==> src/rtl/ball_engine.sv <==
// Ball motion, wall/goal handling, scoring and match-flow FSM for the Pong engine.
// Optional build macro: BALL_ENGINE_WIN_BY_TWO_EN (win needs a 2-point lead).
module ball_engine #(
  parameter int H_VIDEO         = 640,
  parameter int V_VIDEO         = 480,
  parameter int SQ_WIDTH        = 16,
  parameter int CLK_HZ          = 25_175_000,
  parameter int VEL_WIDTH       = 10,
  parameter int MAX_SCORE       = 11,
  parameter int SCORE_WIDTH     = 4,
  parameter int SERVE_DELAY_CYC = 50_350_000,
  parameter int SAFE_START_CYC  = 2_500_000,
  parameter int Y_MIN           = 100,
  parameter int Y_MAX           = 380
) (
  input  logic                   clk_0,
  input  logic                   rst,
  input  logic                   btn_any,
  input  logic [VEL_WIDTH-1:0]   x_vel,
  input  logic [VEL_WIDTH-1:0]   y_vel,
  input  logic                   bounce_x,
  input  logic                   set_ydir_vld,
  input  logic                   set_ydir,
  output logic [9:0]             sq_xpos,
  output logic [9:0]             sq_ypos,
  output logic                   sq_xdir,
  output logic                   sq_ydir,
  output logic                   sq_shown,
  output logic [SCORE_WIDTH-1:0] score_p1,
  output logic [SCORE_WIDTH-1:0] score_p2,
  output logic [1:0]             state,
  output logic                   point_p1,
  output logic                   point_p2
);

  localparam int ACC_W  = $clog2(CLK_HZ + 2**VEL_WIDTH);
  localparam int LOCK_W = $clog2(SAFE_START_CYC + 1);
  localparam int DLY_W  = $clog2(SERVE_DELAY_CYC + 1);

  localparam logic [9:0]             X_HOME    = 10'(H_VIDEO / 2);
  localparam logic [9:0]             Y_HOME    = 10'(V_VIDEO / 2);
  localparam logic [9:0]             X_GOAL    = 10'(H_VIDEO - SQ_WIDTH - 1);
  localparam logic [9:0]             Y_BOT     = 10'(V_VIDEO - SQ_WIDTH - 1);
  localparam logic [9:0]             ROW_MIN   = 10'(Y_MIN);
  localparam logic [9:0]             ROW_MAX   = 10'(Y_MAX);
  localparam logic [ACC_W-1:0]       ACC_TH    = ACC_W'(CLK_HZ);
  localparam logic [LOCK_W-1:0]      LOCK_MAX  = LOCK_W'(SAFE_START_CYC);
  localparam logic [DLY_W-1:0]       DLY_LAST  = DLY_W'(SERVE_DELAY_CYC - 1);
  localparam logic [SCORE_WIDTH-1:0] MAX_SC    = SCORE_WIDTH'(MAX_SCORE);

  typedef enum logic [1:0] {
    ST_STARTUP = 2'd0,
    ST_SERVE   = 2'd1,
    ST_PLAY    = 2'd2,
    ST_OVER    = 2'd3
  } state_t;

  state_t                   state_q, state_d;
  logic [9:0]               xpos_d, ypos_d, row_q, row_d;
  logic                     xdir_d, ydir_d, shown_d, pp1_d, pp2_d;
  logic                     row_up_q, row_up_d, armed_q, armed_d, spawn;
  logic [SCORE_WIDTH-1:0]   sc1_d, sc2_d, sc1_inc, sc2_inc;
  logic [ACC_W-1:0]         acc_x_q, acc_x_d, acc_y_q, acc_y_d, acc_x_nx, acc_y_nx;
  logic [LOCK_W-1:0]        lock_q, lock_d;
  logic [DLY_W-1:0]         dly_q, dly_d;
  logic                     x_step, y_step, p1_win, p2_win;

  assign state    = state_q;
  assign x_step   = acc_x_q >= ACC_TH;
  assign y_step   = acc_y_q >= ACC_TH;
  assign acc_x_nx = x_step ? acc_x_q - ACC_TH + ACC_W'(x_vel) : acc_x_q + ACC_W'(x_vel);
  assign acc_y_nx = y_step ? acc_y_q - ACC_TH + ACC_W'(y_vel) : acc_y_q + ACC_W'(y_vel);
  assign sc1_inc  = score_p1 + SCORE_WIDTH'(1);
  assign sc2_inc  = score_p2 + SCORE_WIDTH'(1);

`ifdef BALL_ENGINE_WIN_BY_TWO_EN
  // A score pinned at all-ones ends the match so the counter can never wrap.
  assign p1_win = (sc1_inc >= MAX_SC && {1'b0, sc1_inc} >= {1'b0, score_p2} + 2'd2) || (sc1_inc == '1);
  assign p2_win = (sc2_inc >= MAX_SC && {1'b0, sc2_inc} >= {1'b0, score_p1} + 2'd2) || (sc2_inc == '1);
`else
  assign p1_win = sc1_inc == MAX_SC;
  assign p2_win = sc2_inc == MAX_SC;
`endif

  always_ff @(posedge clk_0 or negedge rst) begin
    if (!rst) begin
      state_q  <= ST_STARTUP;
      sq_xpos  <= X_HOME;
      sq_ypos  <= Y_HOME;
      sq_xdir  <= 1'b0;
      sq_ydir  <= 1'b0;
      sq_shown <= 1'b0;
      score_p1 <= '0;
      score_p2 <= '0;
      point_p1 <= 1'b0;
      point_p2 <= 1'b0;
      acc_x_q  <= '0;
      acc_y_q  <= '0;
      lock_q   <= '0;
      dly_q    <= '0;
      row_q    <= ROW_MIN;
      row_up_q <= 1'b1;
      armed_q  <= 1'b0;
    end else begin
      state_q  <= state_d;
      sq_xpos  <= xpos_d;
      sq_ypos  <= ypos_d;
      sq_xdir  <= xdir_d;
      sq_ydir  <= ydir_d;
      sq_shown <= shown_d;
      score_p1 <= sc1_d;
      score_p2 <= sc2_d;
      point_p1 <= pp1_d;
      point_p2 <= pp2_d;
      acc_x_q  <= acc_x_d;
      acc_y_q  <= acc_y_d;
      lock_q   <= lock_d;
      dly_q    <= dly_d;
      row_q    <= row_d;
      row_up_q <= row_up_d;
      armed_q  <= armed_d;
    end
  end

  always_comb begin
    state_d  = state_q;
    xpos_d   = sq_xpos;
    ypos_d   = sq_ypos;
    xdir_d   = sq_xdir;
    ydir_d   = sq_ydir;
    shown_d  = sq_shown;
    sc1_d    = score_p1;
    sc2_d    = score_p2;
    pp1_d    = 1'b0;
    pp2_d    = 1'b0;
    acc_x_d  = acc_x_q;
    acc_y_d  = acc_y_q;
    lock_d   = lock_q;
    dly_d    = dly_q;
    row_d    = row_q;
    row_up_d = row_up_q;
    armed_d  = armed_q;
    spawn    = 1'b0;

    if (row_up_q) begin
      row_d = row_q + 10'd1;
      if (row_q + 10'd1 >= ROW_MAX) row_up_d = 1'b0;
    end else begin
      row_d = row_q - 10'd1;
      if (row_q - 10'd1 <= ROW_MIN) row_up_d = 1'b1;
    end

    if (lock_q != LOCK_MAX) lock_d = lock_q + LOCK_W'(1);

    unique case (state_q)
      ST_STARTUP: begin
        if (lock_q == LOCK_MAX && btn_any) begin
          spawn   = 1'b1;
          xdir_d  = 1'b0;
          state_d = ST_SERVE;
        end
      end
      ST_SERVE: begin
        if (dly_q == DLY_LAST) begin
          shown_d = 1'b1;
          state_d = ST_PLAY;
        end else begin
          dly_d = dly_q + DLY_W'(1);
        end
      end
      ST_PLAY: begin
        // Free motion first; wall and paddle nudges below replace the step on their axis.
        acc_x_d = acc_x_nx;
        acc_y_d = acc_y_nx;
        if (x_step) xpos_d = sq_xdir ? sq_xpos + 10'd1 : sq_xpos - 10'd1;
        if (y_step) ypos_d = sq_ydir ? sq_ypos + 10'd1 : sq_ypos - 10'd1;
        if (sq_xpos >= X_GOAL) begin
          sc1_d   = sc1_inc;
          pp1_d   = 1'b1;
          spawn   = 1'b1;
          xdir_d  = 1'b1;
          armed_d = 1'b0;
          state_d = p1_win ? ST_OVER : ST_SERVE;
        end else if (sq_xpos == '0) begin
          sc2_d   = sc2_inc;
          pp2_d   = 1'b1;
          spawn   = 1'b1;
          xdir_d  = 1'b0;
          armed_d = 1'b0;
          state_d = p2_win ? ST_OVER : ST_SERVE;
        end else if (sq_ypos >= Y_BOT) begin
          ydir_d = 1'b0;
          ypos_d = sq_ypos - 10'd1;
        end else if (sq_ypos == '0) begin
          ydir_d = 1'b1;
          ypos_d = sq_ypos + 10'd1;
        end else begin
          if (bounce_x) begin
            xdir_d = ~sq_xdir;
            xpos_d = sq_xdir ? sq_xpos - 10'd1 : sq_xpos + 10'd1;
          end
          if (set_ydir_vld) ydir_d = set_ydir;
        end
      end
      ST_OVER: begin
        if (!btn_any) begin
          armed_d = 1'b1;
        end else if (armed_q) begin
          sc1_d   = '0;
          sc2_d   = '0;
          spawn   = 1'b1;
          xdir_d  = 1'b0;
          armed_d = 1'b0;
          state_d = ST_SERVE;
        end
      end
      default: state_d = ST_STARTUP;
    endcase

    if (spawn) begin
      xpos_d  = X_HOME;
      ypos_d  = row_q;
      ydir_d  = row_q[0];
      acc_x_d = '0;
      acc_y_d = '0;
      shown_d = 1'b0;
      dly_d   = '0;
    end
  end

endmodule

==> config.mk <==
export PLATFORM = ihp-sg13g2
export DESIGN_NAME = ball_engine
export DESIGN_NICKNAME = d
export VERILOG_FILES = /design/src/rtl/ball_engine.sv
export SDC_FILE = /design/constraint.sdc
export NUM_CORES = 1
export LEC_CHECK = 0
export ABC_AREA = 1
export BUFFER_PORTS_ARGS = -buffer_cell sg13g2_buf_4
export CAP_MARGIN = 20
export CORE_ASPECT_RATIO = 1.75
export CORE_MARGIN = 20
export CORE_UTILIZATION = 30
export DETAILED_ROUTE_END_ITERATION = 6
export GPL_TIMING_DRIVEN = 1
export HOLD_SLACK_MARGIN = 0.15
export SYNTH_ARGS = -nofsm -noshare
export SYNTH_HDL_FRONTEND = slang
export SYNTH_SLANG_ARGS = --single-unit
==> constraint.sdc <==
create_clock -name clk_0 -period 2.2 [get_ports clk_0]
set_input_delay 0.66 -clock clk_0 [delete_from_list [all_inputs] [get_ports clk_0]]
set_output_delay 0.66 -clock clk_0 [all_outputs]
set_load 0.05 [all_outputs]
==> ihp-sg13g2_excerpts/config.mk <==
# Excerpt of ihp-sg13g2/config.mk
# A value set with ?= is a default, which the design's own settings replace.
export DONT_USE_CELLS += \
sg13g2_lgcp_1 \
sg13g2_sighold \
sg13g2_slgcp_1 \
sg13g2_dfrbp_2
export IO_PLACER_V ?= Metal2
export IO_PLACER_H ?= Metal3
export MIN_ROUTING_LAYER    ?= Metal2
export MAX_ROUTING_LAYER    ?= Metal5
==> ihp-sg13g2_excerpts/tech.lef <==
# Excerpt of ihp-sg13g2/lef/sg13g2_tech.lef
LAYER Metal2
  TYPE ROUTING ;
  DIRECTION VERTICAL ;
  PITCH 0.48 ;
  WIDTH 0.20 ;
END Metal2
LAYER Metal3
  TYPE ROUTING ;
  DIRECTION HORIZONTAL ;
  PITCH 0.42 ;
  WIDTH 0.20 ;
END Metal3
LAYER Metal4
  TYPE ROUTING ;
  DIRECTION VERTICAL ;
  PITCH 0.48 ;
  WIDTH 0.20 ;
END Metal4
LAYER Metal5
  TYPE ROUTING ;
  DIRECTION HORIZONTAL ;
  PITCH 0.42 ;
  WIDTH 0.20 ;
END Metal5
# Excerpt of ihp-sg13g2/lef/sg13g2_stdcell.lef
SITE CoreSite
  CLASS CORE ;
  SIZE 0.48 BY 3.78 ;
END CoreSite
==> ihp-sg13g2_excerpts/setRC.tcl <==
# Excerpt of ihp-sg13g2/setRC.tcl
# Resistance in kohm and capacitance in pF, per um of wire. Final timing uses extracted values instead.
set_layer_rc -layer Metal2 -resistance 2.53519E-03 -capacitance 1.69121E-04
set_layer_rc -layer Metal3 -resistance 1.54329E-03 -capacitance 1.82832E-04
set_layer_rc -layer Metal4 -resistance 6.31424E-04 -capacitance 1.66454E-04
set_layer_rc -layer Metal5 -resistance 6.84051E-04 -capacitance 8.57431E-05
set_wire_rc -signal -resistance 2.07259E-03 -capacitance 1.73072E-04
set_wire_rc -clock -resistance 2.48603E-03 -capacitance 1.44812E-04
==> ihp-sg13g2_excerpts/cells.lib <==
/* Excerpt of the cell library that the flow read, with its values unchanged. It holds, for a
   selection of cell families, the type with the most total area after synthesis of the first run.
   It also covers part of the worst setup path after layout of the first run. Delay tables are given
   for some arcs of that path. Other cells, attributes and tables are omitted. */
/* ihp-sg13g2/lib/sg13g2_stdcell_typ_1p20V_25C.lib */
library (sg13g2_stdcell_typ_1p20V_25C) {
  delay_model : table_lookup;
  capacitive_load_unit (1,pf);
  leakage_power_unit : "1pW";
  time_unit : "1ns";
  voltage_unit : "1V";
  nom_temperature : 25;
  nom_voltage : 1.2;
  operating_conditions (sg13g2_stdcell_typ_1p20V_25C) {
    process : 1;
    temperature : 25;
    voltage : 1.2;
  }
  lu_table_template (TIMING_DELAY_7x7ds1) {
    variable_1 : input_net_transition;
    variable_2 : total_output_net_capacitance;
  }
  cell (sg13g2_buf_16) {
    area : 45.36;
    pin (X) {
      direction : "output";
      function : "A";
      max_capacitance : 4.8;
      timing () {
        related_pin : "A";
        timing_sense : positive_unate;
        timing_type : combinational;
        cell_rise (TIMING_DELAY_7x7ds1) {
          index_1 ("0.0186, 0.0966, 0.174, 0.3294, 0.6408, 1.263, 2.5074");
          index_2 ("0.001, 0.3744, 0.624, 1.0368, 1.728, 2.88, 4.8");
          values ( \
            "0.0559696, 0.129942, 0.174003, 0.246122, 0.366899, 0.567565, 0.901839", \
            "0.09361, 0.168776, 0.212744, 0.284899, 0.405533, 0.606663, 0.940961", \
            "0.118026, 0.195208, 0.238981, 0.311206, 0.431669, 0.632459, 0.966917", \
            "0.153532, 0.234971, 0.278392, 0.350112, 0.470125, 0.670778, 1.00496", \
            "0.20233, 0.294003, 0.336776, 0.408536, 0.527923, 0.72739, 1.06152", \
            "0.267844, 0.375442, 0.419163, 0.490642, 0.60992, 0.808407, 1.14129", \
            "0.357741, 0.487835, 0.534002, 0.609052, 0.728364, 0.926306, 1.25873" \
          );
        }
      }
    }
    pin (A) {
      direction : "input";
      capacitance : 0.0170499;
    }
  }
  cell (sg13g2_dfrbpq_1) {
    area : 48.9888;
    cell_leakage_power : 510.516;
    pin (Q) {
      direction : "output";
      function : "IQ";
      max_capacitance : 0.3;
    }
    pin (CLK) {
      direction : "input";
      capacitance : 0.00276968;
    }
    pin (D) {
      direction : "input";
      capacitance : 0.00141962;
    }
    pin (RESET_B) {
      direction : "input";
      capacitance : 0.00508666;
    }
    ff (IQ,IQN) {
      clear : "RESET_B'";
      clocked_on : "CLK";
      next_state : "D";
    }
  }
  cell (sg13g2_nand2_1) {
    area : 7.2576;
    cell_leakage_power : 81.2456;
    pin (Y) {
      direction : "output";
      function : "!(A*B)";
      max_capacitance : 0.3;
    }
    pin (A) {
      direction : "input";
      capacitance : 0.00288593;
    }
    pin (B) {
      direction : "input";
      capacitance : 0.00297812;
    }
  }
  cell (sg13g2_nand2_2) {
    area : 10.8864;
    pin (Y) {
      direction : "output";
      function : "!(A*B)";
      max_capacitance : 0.6;
      timing () {
        related_pin : "B";
        timing_sense : negative_unate;
        timing_type : combinational;
        cell_rise (TIMING_DELAY_7x7ds1) {
          index_1 ("0.0186, 0.0966, 0.174, 0.3294, 0.6408, 1.263, 2.5074");
          index_2 ("0.001, 0.0468, 0.078, 0.1296, 0.216, 0.36, 0.6");
          values ( \
            "0.0246127, 0.0903247, 0.133784, 0.205462, 0.325464, 0.525477, 0.858124", \
            "0.0487727, 0.133504, 0.17829, 0.250165, 0.370137, 0.570481, 0.902809", \
            "0.0611994, 0.168046, 0.21761, 0.292105, 0.412426, 0.612261, 0.945095", \
            "0.0776601, 0.22231, 0.28416, 0.370306, 0.49817, 0.700453, 1.03333", \
            "0.0970966, 0.301209, 0.384331, 0.496352, 0.649772, 0.871069, 1.21215", \
            "0.117837, 0.402762, 0.52099, 0.672913, 0.87744, 1.15228, 1.53852", \
            "0.135257, 0.528177, 0.697817, 0.918504, 1.20165, 1.57283, 2.06489" \
          );
        }
      }
    }
    pin (A) {
      direction : "input";
      capacitance : 0.00559162;
    }
    pin (B) {
      direction : "input";
      capacitance : 0.00571313;
    }
  }
  cell (sg13g2_nor2_1) {
    area : 7.2576;
    cell_leakage_power : 82.9235;
    pin (Y) {
      direction : "output";
      function : "!(A+B)";
      max_capacitance : 0.3;
    }
    pin (A) {
      direction : "input";
      capacitance : 0.00304068;
    }
    pin (B) {
      direction : "input";
      capacitance : 0.00291906;
    }
  }
  cell (sg13g2_o21ai_1) {
    area : 9.072;
    cell_leakage_power : 126.64;
    pin (Y) {
      direction : "output";
      function : "!((A1+A2)*B1)";
      max_capacitance : 0.3;
    }
    pin (A1) {
      direction : "input";
      capacitance : 0.00337155;
    }
    pin (A2) {
      direction : "input";
      capacitance : 0.0033406;
    }
    pin (B1) {
      direction : "input";
      capacitance : 0.00320963;
    }
  }
  cell (sg13g2_xnor2_1) {
    area : 14.5152;
    pin (Y) {
      direction : "output";
      function : "!(A^B)";
      max_capacitance : 0.3;
      timing () {
        related_pin : "B";
        timing_sense : non_unate;
        timing_type : combinational;
        cell_rise (TIMING_DELAY_7x7ds1) {
          index_1 ("0.0186, 0.0966, 0.174, 0.3294, 0.6408, 1.263, 2.5074");
          index_2 ("0.001, 0.0234, 0.039, 0.0648, 0.108, 0.18, 0.3");
          values ( \
            "0.04714, 0.18021, 0.270233, 0.418857, 0.667403, 1.08137, 1.77114", \
            "0.0754391, 0.216223, 0.306536, 0.455278, 0.70431, 1.11826, 1.80917", \
            "0.0931871, 0.250497, 0.341779, 0.490536, 0.739384, 1.15429, 1.84316", \
            "0.117208, 0.310498, 0.410206, 0.56315, 0.812356, 1.22616, 1.91621", \
            "0.149833, 0.402467, 0.524303, 0.697577, 0.959387, 1.37655, 2.06584", \
            "0.191337, 0.52849, 0.685582, 0.903255, 1.20989, 1.66133, 2.36013", \
            "0.243792, 0.692733, 0.905899, 1.19166, 1.58563, 2.13011, 2.91259" \
          );
        }
      }
    }
    pin (A) {
      direction : "input";
      capacitance : 0.00562179;
    }
    pin (B) {
      direction : "input";
      capacitance : 0.00508831;
    }
  }
}
== Cells and area after synthesis of the first run, for the excerpt's cell types ==
{| class="wikitable"
|+ Cells by type
! library cell !! number !! total area (µm²)
|-
| dfrbpq_1 || 145 || 7103.4
|-
| nand2_1 || 248 || 1799.9
|-
| nor2_1 || 192 || 1393.5
|-
| o21ai_1 || 133 || 1206.6
|-
| xnor2_1 || 74 || 1074.1
|-
| nand2_2 || 28 || 304.8
|-
| other types (31) || 699 || 6032.0
|-
| total || 1519 || 18914.3
|}

== Slew, load and delay along the final worst setup path of the first run ==
Loads are pin plus wire capacitance. Wire resistance can move a delay away from a plain table lookup.

* Kind: input-to-reg
* Arrival at the input port: 0.6600 ns

{| class="wikitable"
|+ Arcs
! library cell !! timing arc !! edge in and out !! wire delay to the input (ns) !! slew at the input (ns) !! fanout !! output load (pF) !! cell delay (ns) !! output arrival (ns)
|-
| buf_16 || A to X || rise to rise || 0.0002 || 0.0005 || 2 || 0.0098 || 0.0490 || 0.7092
|-
| xor2_1 || B to X || rise to rise || 0.0001 || 0.0156 || 2 || 0.0092 || 0.1206 || 0.8299
|-
| nand2_1 || B to Y || rise to fall || 0.0001 || 0.1025 || 1 || 0.0064 || 0.0867 || 0.9167
|-
| nand2_2 || A to Y || fall to rise || 0.0000 || 0.0550 || 2 || 0.0092 || 0.0430 || 0.9598
|-
| nand2_2 || A to Y || rise to fall || 0.0000 || 0.0380 || 1 || 0.0062 || 0.0449 || 1.0048
|-
| nand2_2 || A to Y || fall to rise || 0.0000 || 0.0405 || 2 || 0.0098 || 0.0397 || 1.0446
|-
| nand2_2 || A to Y || rise to fall || 0.0001 || 0.0383 || 2 || 0.0067 || 0.0461 || 1.0907
|-
| nand3_1 || A to Y || fall to rise || 0.0000 || 0.0348 || 2 || 0.0062 || 0.0463 || 1.1370
|-
| nand3_1 || A to Y || rise to fall || 0.0000 || 0.0478 || 2 || 0.0093 || 0.1056 || 1.2426
|-
| nand2_2 || B to Y || fall to rise || 0.0001 || 0.1067 || 2 || 0.0149 || 0.0769 || 1.3196
|-
| nand2_2 || A to Y || rise to fall || 0.0003 || 0.0567 || 1 || 0.0076 || 0.0539 || 1.3738
|-
| nand2_2 || A to Y || fall to rise || 0.0001 || 0.0404 || 2 || 0.0093 || 0.0388 || 1.4127
|-
| nand2_2 || A to Y || rise to fall || 0.0001 || 0.0375 || 2 || 0.0091 || 0.0516 || 1.4643
|-
| nand2_2 || A to Y || fall to rise || 0.0001 || 0.0472 || 2 || 0.0076 || 0.0380 || 1.5024
|-
| nand4_1 || A to Y || rise to fall || 0.0001 || 0.0406 || 2 || 0.0123 || 0.1556 || 1.6580
|-
| nor3_2 || A to Y || fall to rise || 0.0002 || 0.1669 || 3 || 0.0196 || 0.1950 || 1.8532
|-
| buf_2 || A to X || rise to rise || 0.0005 || 0.1589 || 2 || 0.0099 || 0.1270 || 1.9807
|-
| nand3_1 || A to Y || rise to fall || 0.0000 || 0.0370 || 1 || 0.0067 || 0.0851 || 2.0658
|-
| xnor2_1 || B to Y || fall to rise || 0.0001 || 0.0818 || 1 || 0.0048 || 0.0939 || 2.1598
|-
| nand3_1 || A to Y || rise to fall || 0.0000 || 0.0780 || 1 || 0.0089 || 0.1141 || 2.2739
|-
| nand2_1 || B to Y || fall to rise || 0.0001 || 0.1086 || 1 || 0.0026 || 0.0603 || 2.3343
|}

* Arrival: 2.3343 ns
* Required time: 2.3682 ns
* Setup slack: 0.0339 ns

==> metrics.txt, run 1 <==
worst min-delay path category reg2reg; share of cells above drive strength 1 between 10% and 20%; non-filler cells, final ~1800; DRT antenna net count 0; Metal3 WL ~17000 um; outcome finished, violations left; via count roughly 11000; Pwr Density 484 nW/um2; CP startpoint x_vel[1]; power share of the sequential group 38.1%; die area 85500 um2; pins over their fanout limit 1; Setup crit start kind primary input; vias in the first global route 10500; P_sw 3040 uW; failing checks max-fanout violations; wire length per cell 22.9 um; CTS sink cnt 145; CP arrival 2330 ps; FF-to-FF setup slack 190 ps; Finished Cell Area 23600 um2; dpl cells 1728; Core Area 62400 um2; root buffer cell buf_16; initial core utilization 30.3%; gpl congestion 0.496; dpl ws -240 ps; Total GRT Usage 6.49%; slowest cell delay on critical path 190 ps; sw frac 26.6%; DR pass1 iterations 4; CP most frequent cell nand2_2; Seq/Total Area, Yosys 37.6%; hold_sp lock_q[0]; top cell type's share of synthesized area a little under two fifths; Power Internal 8360 uW; min Tclk post-route roughly 2200 ps; largest net degree at the start of global routing 17; # rows 87; # fillers 4004; total nets after synthesis 1545; Max-Cap Viols 0; dominant cells by area after synthesis dfrbpq_1 (38%), nand2_1 (9.5%), nor2_1 (7.4%); Synth Flop Type dfrbpq_1; GRT overflow 0; Ports 61; Vias/cell between 5 and 6; Comb pwr share between 20 and 25%; Hold WS ~270 ps; Synth Warn # 1; antenna violations before repair 0; clock share of power 38.7%; synth unique cells 37; CP max FO 3; Slew HR 88.8%; leading area contributor after synthesis dfrbpq_1; Post-DP HPWL about 33000 um; DRT Wirelength 41600 um; most numerous cell in the Yosys netlist nand2_1; total CTS buffers between 40 and 50; Crit Path Class in2reg; Clock Skews 4.74 ps; RSZ-0062 raised after global routing yes; wl on Metal2 22900 um; fmax around 0.46 GHz; Max clock buf depth 3; Metal4 Wirelength around 2100 um; worst-margin pin slew around 280 ps; Slew Limit Fails 0; crit path capture type flip-flop; first-pass GRT wire length 66100 um; Commonest cells post-synth nand2_1 (248), inv_1 (203), nor2_1 (192); Ant. Diodes 0; VDD IR-drop max 20300 uV; Slowest cell on crit path nor3_2; Port Buffer Count 60; Synth Register Bits 145; Mapped Cells about 1500; post-route DRC violation count 0; htree depth 5; Placed Area 20800 um2; Nets ~1800; CTS clk-pin slew, worst paths about 20 ps; Final setup viols 0; CP Cell Sequence buf_16 -> xor2_1 -> nand2_1 -> nand2_2 -> nand2_2 -> nand2_2 -> nand2_2 -> nand3_1 -> nand3_1 -> nand2_2 -> nand2_2 -> nand2_2 -> nand2_2 -> nand2_2 -> nand4_1 -> nor3_2 -> buf_2 -> nand3_1 -> xnor2_1 -> nand3_1 -> nand2_1; FF-to-FF Start sq_xpos[1]; Layout area overhead 24.6%; CTS tree done; crit share post-route 98.5%; setup tns final 0 ps; mean post-synth cell area 12.5 um2; Die Wd 230 um; WP data required 2370 ps; initial detailed-routing violation count 682; Well Taps 0; Die Span Y around 370 um; Hold Vio Cnt, Final 0; Skew-Pair Late Insertion Delay just under 300 ps; Synth Cell Area 18900 um2; Final WS setup between 30 and 40 ps; Leak 2.56 uW
## power by group through the flow
stage	Sequential (uW)	Combinational (uW)	Clock (uW)
2_1_floorplan	4370	1740	0
3_3_place_gp	4360	2530	0
3_5_place_dp	4370	2570	0
4_1_cts	4340	2590	4440
5_1_grt	4390	2950	4570
6_report	4350	2640	4410
## path summary, 6_finish.rpt
| check | cells past startpoint | end |
|---|---|---|
| setup / recovery | 21 | acc_x_q[23] |
| hold / removal | 1 | lock_q[0] |
| setup reg to reg | 18 | score_p2[3] |
| hold reg to reg | 1 | lock_q[0] |
| max in group asynchronous | 4 | lock_q[20] |
| min in group asynchronous | 1 | sq_shown |
## cell families after synthesis
group,Yosys count,synth area share [%]
AO/OA/AOI/OAI,274,13.7
AND/OR/NAND/NOR,732,32.3
flip-flops,145,37.6
XOR/XNOR,91,6.98
multiplexers,2,0.192
buffers and inverters,275,9.28
## sequential cells by signal, indices dropped and copies added, names as in the netlist
signal / flops
acc_x_q: 25
lock_q: 22
score_p2: 4
sq_ydir: 1
sq_xdir: 1
dly_q: 26
point_p2: 1
sq_xpos: 10
row_up_q: 1
state: 2
armed_q: 1
point_p1: 1
score_p1: 4
sq_ypos: 10
sq_shown: 1
row_q: 10
acc_y_q: 25
## area by class of cell
type | instances | area (um2) | share of cell area [%]
multi-input cells | 1099 | 10200 | 43.1
flip-flops and latches | 145 | 7100 | 30.1
repair buffers | 300 | 2830 | 12.0
clock buffers | 49 | 2220 | 9.43
inverters | 212 | 1180 | 5.01
clock inverters | 15 | 81.6 | 0.346
## through the flow
stage / utilization (%) / total power (uW)
after floorplan: - / 6110
after global placement: 33.4 / 6890
after detailed placement: 33.4 / 6930
after CTS: 37.1 / 11400
after global routing: 37.8 / 11900
final: 37.8 / 11400
## critical path, delay by kind of cell
family	cells	cell delay (ps)
xor+xnor	2	210
simple gates	17	1290
buf+inv	2	180
## routing by layer
layer,vias to the layer above,part of all wire [%],GRT usage (%)
Metal2,4805,55,17.2
Metal5,-,0.0072,0
Metal3,343,40,9.36
Metal4,2,5.1,0.151
Metal1,5610,-,-
## repair_timing
item                       4_1_cts  5_1_grt
resized for setup                0       39
hold endpoints to repair         0        0
hold buffers                     0        0
setup buffers                    0       29
setup endpoints to repair        0       77
## cells in the final DEF (no fill, tap or decap), drive strengths merged, types with 19 or more instances in the layout
cell type / synthesis / final
a21oi: 104 / 104
a22oi: 22 / 22
buf: 63 / 349
dfrbpq: 145 / 145
inv: 212 / 227
nand2: 276 / 276
nand2b: 19 / 19
nand3: 77 / 77
nand4: 25 / 25
nor2: 206 / 206
nor2b: 24 / 24
nor3: 65 / 65
o21ai: 133 / 133
xnor2: 74 / 74
Note: power is estimated with default switching activity, not from simulation.
==> run 2: changes to the inputs <==
- MAX_ROUTING_LAYER: default -> Metal4
==> run 2 against run 1 <==
Net effect:
- the flow still finishes with violations (max-fanout violations)
- clock-buffer cell count unchanged
- routed wire length down 0.11%
- sequential power about the same
- clock skew about the same
- critical path type unchanged
==> metrics.txt, run 2 (synthesis results as in run 1) <==
post-layout util 37.8% (unchanged); CP arrival 2310 ps (was 2330 ps); R2R depth 18 (unchanged); RSZ-0062 raised after global routing yes (unchanged); Critical R2R Capture score_p2[3] (unchanged); GRT overflow 0 (unchanged); outcome finished, violations left (unchanged); DRT antenna net count 0 (unchanged); CTS clk-pin slew, worst paths 20 ps (about the same); Vias/cell 5.92 (was 5.91); Pwr Density 483 nW/um2 (was 484 nW/um2); largest net degree at the start of global routing 17 (unchanged); die area 85500 um2 (unchanged); DRT Wirelength 41600 um (about the same); failing checks max-fanout violations (unchanged); post-route DRC violation count 0 (unchanged); Core Area 62400 um2 (unchanged); most frequent cells in the layout nand2_1 (236), inv_1 (216), buf_1 (212), nor2_1 (182), dfrbpq_1 (145) (unchanged); Total GRT Usage 8.93% (was 6.49%); CP startpoint x_vel[1] (unchanged); Max clock buf depth 3 (unchanged); Tot Pwr 11400 uW (about the same); hold_sp lock_q[0] (unchanged); Leak 2.56 uW (unchanged); wire length per cell 22.9 um (about the same); # fillers 4004 (unchanged); CTS tree done (unchanged); Ant. Diodes 0 (unchanged); htree depth 5 (unchanged); slowest cell delay on critical path 180 ps (was 190 ps); antenna violations before repair 0 (unchanged); setup tns final 0 ps (unchanged); crit share post-route 97.3% (was 98.5%); Slew Limit Fails 0 (unchanged); Crit Path Class in2reg (unchanged); pins over their fanout limit 1 (unchanged); total CTS buffers 49 (unchanged); GR peak layer Metal2 (unchanged); min Tclk post-route 2140 ps (was 2170 ps); Slowest cell on crit path nor3_2 (unchanged); FF-to-FF Start sq_xpos[1] (unchanged); FF-to-FF setup slack 200 ps (was 190 ps); Max-Cap Viols 0 (unchanged); Die Span Y 372 um (unchanged); Largest register FFs 26 (unchanged); # rows 87 (unchanged); Finished Cell Area 23600 um2 (unchanged); Final setup viols 0 (unchanged); gpl congestion 0.611 (was 0.496); fmax 0.467 GHz (was 0.462 GHz); CP Cell Sequence buf_16 -> xor2_1 -> nand2_1 -> nand2_2 -> nand2_2 -> nand2_2 -> nand2_2 -> nand3_1 -> nand3_1 -> nand2_2 -> nand2_2 -> nand2_2 -> nand2_2 -> nand2_2 -> nand4_1 -> nor3_2 -> buf_2 -> nand3_1 -> xnor2_1 -> nand3_1 -> nand2_1 (unchanged); first-pass GRT wire length 66300 um (was 66100 um); vias in the first global route 10500 (about the same); grt Metal4 use 0.197% (was 0.151%); VDD IR-drop max 20400 uV (was 20300 uV); Hold Vio Cnt, Final 0 (unchanged); Port Buffer Count 60 (unchanged); CP max FO 3 (unchanged); Well Taps 0 (unchanged); Clock Skews 4.94 ps (was 4.74 ps); initial detailed-routing violation count 684 (was 682); worst-margin pin slew 279 ps (was 281 ps); initial core utilization 30.3% (unchanged); largest registers dly_q x26, acc_x_q x25, acc_y_q x25 (unchanged); Die Wd 230 um (unchanged); worst min-delay path category reg2reg (unchanged); share of cells above drive strength 1 12.5% (unchanged); via count 10800 (about the same); Hold WS 276 ps (was 273 ps); Slew HR 88.9% (was 88.8%); Layout area overhead 24.6% (unchanged); leading cell type in the layout, fill and taps excluded nand2_1 (unchanged); Setup crit start kind primary input (unchanged); Post-DP HPWL 32700 um (unchanged); DR pass1 iterations 4 (unchanged); Metal2 Track Usage GR 17.1% (was 17.2%); Nets 1833 (unchanged); Metal3 Resource Use GR 9.38% (was 9.36%); Worst Setup EP acc_x_q[23] (unchanged); Skew-Pair Late Insertion Delay 290 ps (about the same); root buffer cell buf_16 (unchanged); Ports 61 (unchanged); Post-CTS Hold Buffers 0 (unchanged); Top reg by flops dly_q (unchanged); WP data required 2370 ps (about the same); crit path capture type flip-flop (unchanged); CTS sink cnt 145 (unchanged); Placed Area 20800 um2 (unchanged); CP most frequent cell nand2_2 (unchanged)
==> run 2: cell counts in the layout (fill, tap and decap cells not counted) <==
Identical to the previous run, type by type.
==> run 2: area by class of cell <==
class	count	area [um2]	area share (%)
Inverter	212	1180	5.01
Multi-Input combinational cell	1099	10200	43.1
Clock buffer	49	2220	9.43
Timing Repair Buffer	300	2830	12.0
Clock inverter	15	81.6	0.346
Sequential cell	145	7100	30.1
==> run 2: worst min path at each step <==
stage               cells after the start  slack (ps)   endpoint
detailed placement                      1         270  lock_q[0]
floorplan                               1         250  lock_q[0]
finish                                  1         280  lock_q[0]
global placement                        1         260  lock_q[0]
global route                            1         290  lock_q[0]
CTS                                     1         280  lock_q[0]
==> run 2: what timing repair did <==
item                                    in CTS  in global routing
gates resized for setup                      0                 39
setup buffers                                0                 29
endpoints found under the hold margin        0                  0
endpoints found under the setup margin       0                 77
==> run 2: through the flow <==
| stage | cells | setup slack (ps) |
|---|---|---|
| finish | 1820 | 60.5 |
| global route | 1820 | -61.1 |
| CTS | 1792 | 36.6 |
| detailed placement | 1728 | -240 |
| global placement | 1728 | -234 |
| floorplan | 1519 | -21.0 |
==> run 2: worst max-delay path: cells and delay by family <==
kind                      cells  cell delay [ps]
buffers and inverters         2              170
and+or+nand+nor              17             1270
xor gates and xnor gates      2              210
==> run 2: per-layer routing <==
metal	up-vias	wire length (um)
Metal1	5609	-
Metal4	0	2300
Metal5	-	0
Metal2	4812	22600
Metal3	347	16700
==> run 2: power breakdown <==
group | switching [uW] | total [uW] | internal [uW]
Clock | 1160 | 4410 | 3240
Combinational | 1590 | 2640 | 1050
Sequential | 273 | 4340 | 4070
Total | 3030 | 11400 | 8360
==> run 3: changes to the inputs <==
- clock period: 2.2 -> 2.25 ns (I/O delays scaled with it)
==> run 3 against run 2 <==
Net effect:
- the run still ends with max-fanout violations unresolved
- setup slack better by 39 ps
- via count is 1.6% lower
- routed wire length is 2.0% lower
- power is 2.7% lower
- final cell count is 1.2% lower
- first-iteration DRC count is 8.9% lower
- clock skew hardly changed
- largest cell class unchanged
==> metrics.txt, run 3 (synthesis results as in run 1) <==
RSZ-0062 raised after global routing yes (unchanged); Top reg by flops dly_q (unchanged); Ports 61 (unchanged); Vias/cell 5.89 (was 5.92); Slew HR 89.1% (was 88.9%); Die Wd 230 um (unchanged); fmax 0.465 GHz; FF-to-FF Start lock_q[0] (was sq_xpos[1]); Port Buffer Count 60 (unchanged); gpl congestion 0.608 (was 0.611); Setup crit start kind primary input (unchanged); CTS clk-pin slew, worst paths 20 ps (about the same); FF-to-FF setup slack 190 ps (was 200 ps); non-filler cells, final 1799 (was 1820); total CTS buffers 49 (unchanged); Pwr Density 476 nW/um2 (was 483 nW/um2); dpl ws -194 ps (was -240 ps); Max clock buf depth 3 (unchanged); Max-Cap Viols 0 (unchanged); via count 10600 (was 10800); initial detailed-routing violation count 623 (was 684); CP arrival 2320 ps (was 2310 ps); pins over their fanout limit 1 (unchanged); Metal3 WL 16100 um (was 16700 um); Hold Vio Cnt, Final 0 (unchanged); Skew-Pair Late Insertion Delay 290 ps (about the same); Nets 1812 (was 1833); worst min-delay path category reg2reg (unchanged); DRT Wirelength 40800 um (was 41600 um); largest registers dly_q x26, acc_x_q x25, acc_y_q x25 (unchanged); largest net degree at the start of global routing 17 (unchanged); dpl cells 1717 (was 1728); Slew Limit Fails 0 (unchanged); # fillers 4052 (was 4004); CTS sink cnt 145 (unchanged); worst-margin pin slew 273 ps (was 279 ps); most frequent cells in the layout nand2_1 (243), inv_1 (217), buf_1 (186), nor2_1 (182), dfrbpq_1 (145) (was nand2_1 (236), inv_1 (216), buf_1 (212), nor2_1 (182), dfrbpq_1 (145)); Total GRT Usage 8.75% (was 8.93%); wire length per cell 22.7 um (was 22.9 um); leading cell type in the layout, fill and taps excluded nand2_1 (unchanged); post-route DRC violation count 0 (unchanged); Post-DP HPWL 32200 um (was 32700 um); Hold Path Stages 1 (unchanged); first-pass GRT wire length 64700 um (was 66300 um); outcome finished, violations left (unchanged); Layout area overhead 23.2% (was 24.6%); hold_sp lock_q[0] (unchanged); min Tclk post-route 2150 ps; Crit Path Class in2reg (unchanged); CP max FO 5 (was 3); Clock Skews 4.79 ps (was 4.94 ps); Final WS setup 99.6 ps (was 60.5 ps); wl on Metal2 22600 um (about the same); Critical R2R Capture lock_q[21] (was score_p2[3]); # rows 87 (unchanged); R2R depth 13 (was 18); hold endpoint lock_q[0] (unchanged); DR pass1 iterations 5 (was 4); Core Area 62400 um2 (unchanged); Largest register FFs 26 (unchanged); htree depth 5 (unchanged); WP data required 2420 ps (was 2370 ps); Die Span Y 372 um (unchanged); GRT overflow 0 (unchanged); Post-CTS Hold Buffers 0 (unchanged); crit share post-route a little over nine tenths; Metal4 Wirelength 2060 um (was 2300 um); antenna violations before repair 0 (unchanged); initial core utilization 30.3% (unchanged); crit path capture type flip-flop (unchanged); die area 85500 um2 (unchanged); Well Taps 0 (unchanged); failing checks max-fanout violations (unchanged); Final setup viols 0 (unchanged); root buffer cell buf_16 (unchanged); CTS tree done (unchanged); Ant. Diodes 0 (unchanged); share of cells above drive strength 1 12.4% (was 12.5%); Leak 2.57 uW (was 2.56 uW); DRT antenna net count 0 (unchanged); VDD IR-drop max 8230 uV (was 20400 uV); vias in the first global route 10200 (was 10500)
-- run 3: cell count changes in the layout (fill, tap and decap cells not counted), sizes merged --
cell	previous run	this run
buf	349	328
-- run 3: cell type report --
cell class	instances	area, um2	share of cell area [%]
clock inverter	15	81.6	0.350
sequential	145	7100	30.5
inverter	212	1180	5.06
multi-input combinational	1099	10100	43.4
timing repair buffer	279	2600	11.2
clock buffer	49	2220	9.54
-- run 3: metal layers --
metal	vias up	part of all wire [%]	GRT usage, %
Metal5	-	0	-
Metal4	0	5.1	0.161
Metal3	336	39	8.92
Metal2	4695	56	17.1
Metal1	5562	-	-
-- run 3: worst max-delay path by stage --
stage | startpoint | endpoint | slack [ps] | cells past startpoint
after floorplan | y_vel[0] | acc_y_q[23] | 10 | 20
after global placement | y_vel[0] | acc_y_q[19] | -160 | 22
after detailed placement | y_vel[0] | acc_y_q[22] | -190 | 21
after CTS | x_vel[1] | acc_x_q[17] | 140 | 21
after global routing | lock_q[0] | lock_q[21] | -50 | 13
final | x_vel[1] | acc_x_q[19] | 100 | 22
-- run 3: critical path: stages --
cell     delay (ps)
buf_4            70
xor2_1          120
nand2_1          90
nand2_2          40
nand2_2          40
nand2_2          40
nand2_2          50
nand3_1          50
nand3_1         110
nand2_2          60
nand2_1          70
nand2_2          40
nand2_2          50
nand2_2          40
nand4_1         100
buf_4           120
nor3_2          170
buf_2           140
xnor2_1          90
nand2_1          60
nand3_1          50
o21ai_1          50
-- run 3: per-stage QoR --
step	TNS (ps)	hold slack (ps)	util, %	area, um2	total power [uW]
floorplan	0	246	-	18900	5970
global placement	-2780	256	33.3	20800	6710
detailed placement	-3680	269	33.3	20800	6750
CTS	0	275	37.0	23100	11100
global route	-111	289	37.4	23300	11600
finish	0	271	37.4	23300	11100
-- run 3: power by group --
group	switching [uW]	total [uW]	internal, uW
registers	272	4250	3980
clock network	1140	4310	3170
logic	1530	2520	984
total	2940	11100	8130
-- run 3: repair_timing --
action / CTS / global route
setup buffers: 0 / 18
setup endpoints to repair: 0 / 42
resized for setup: 0 / 26
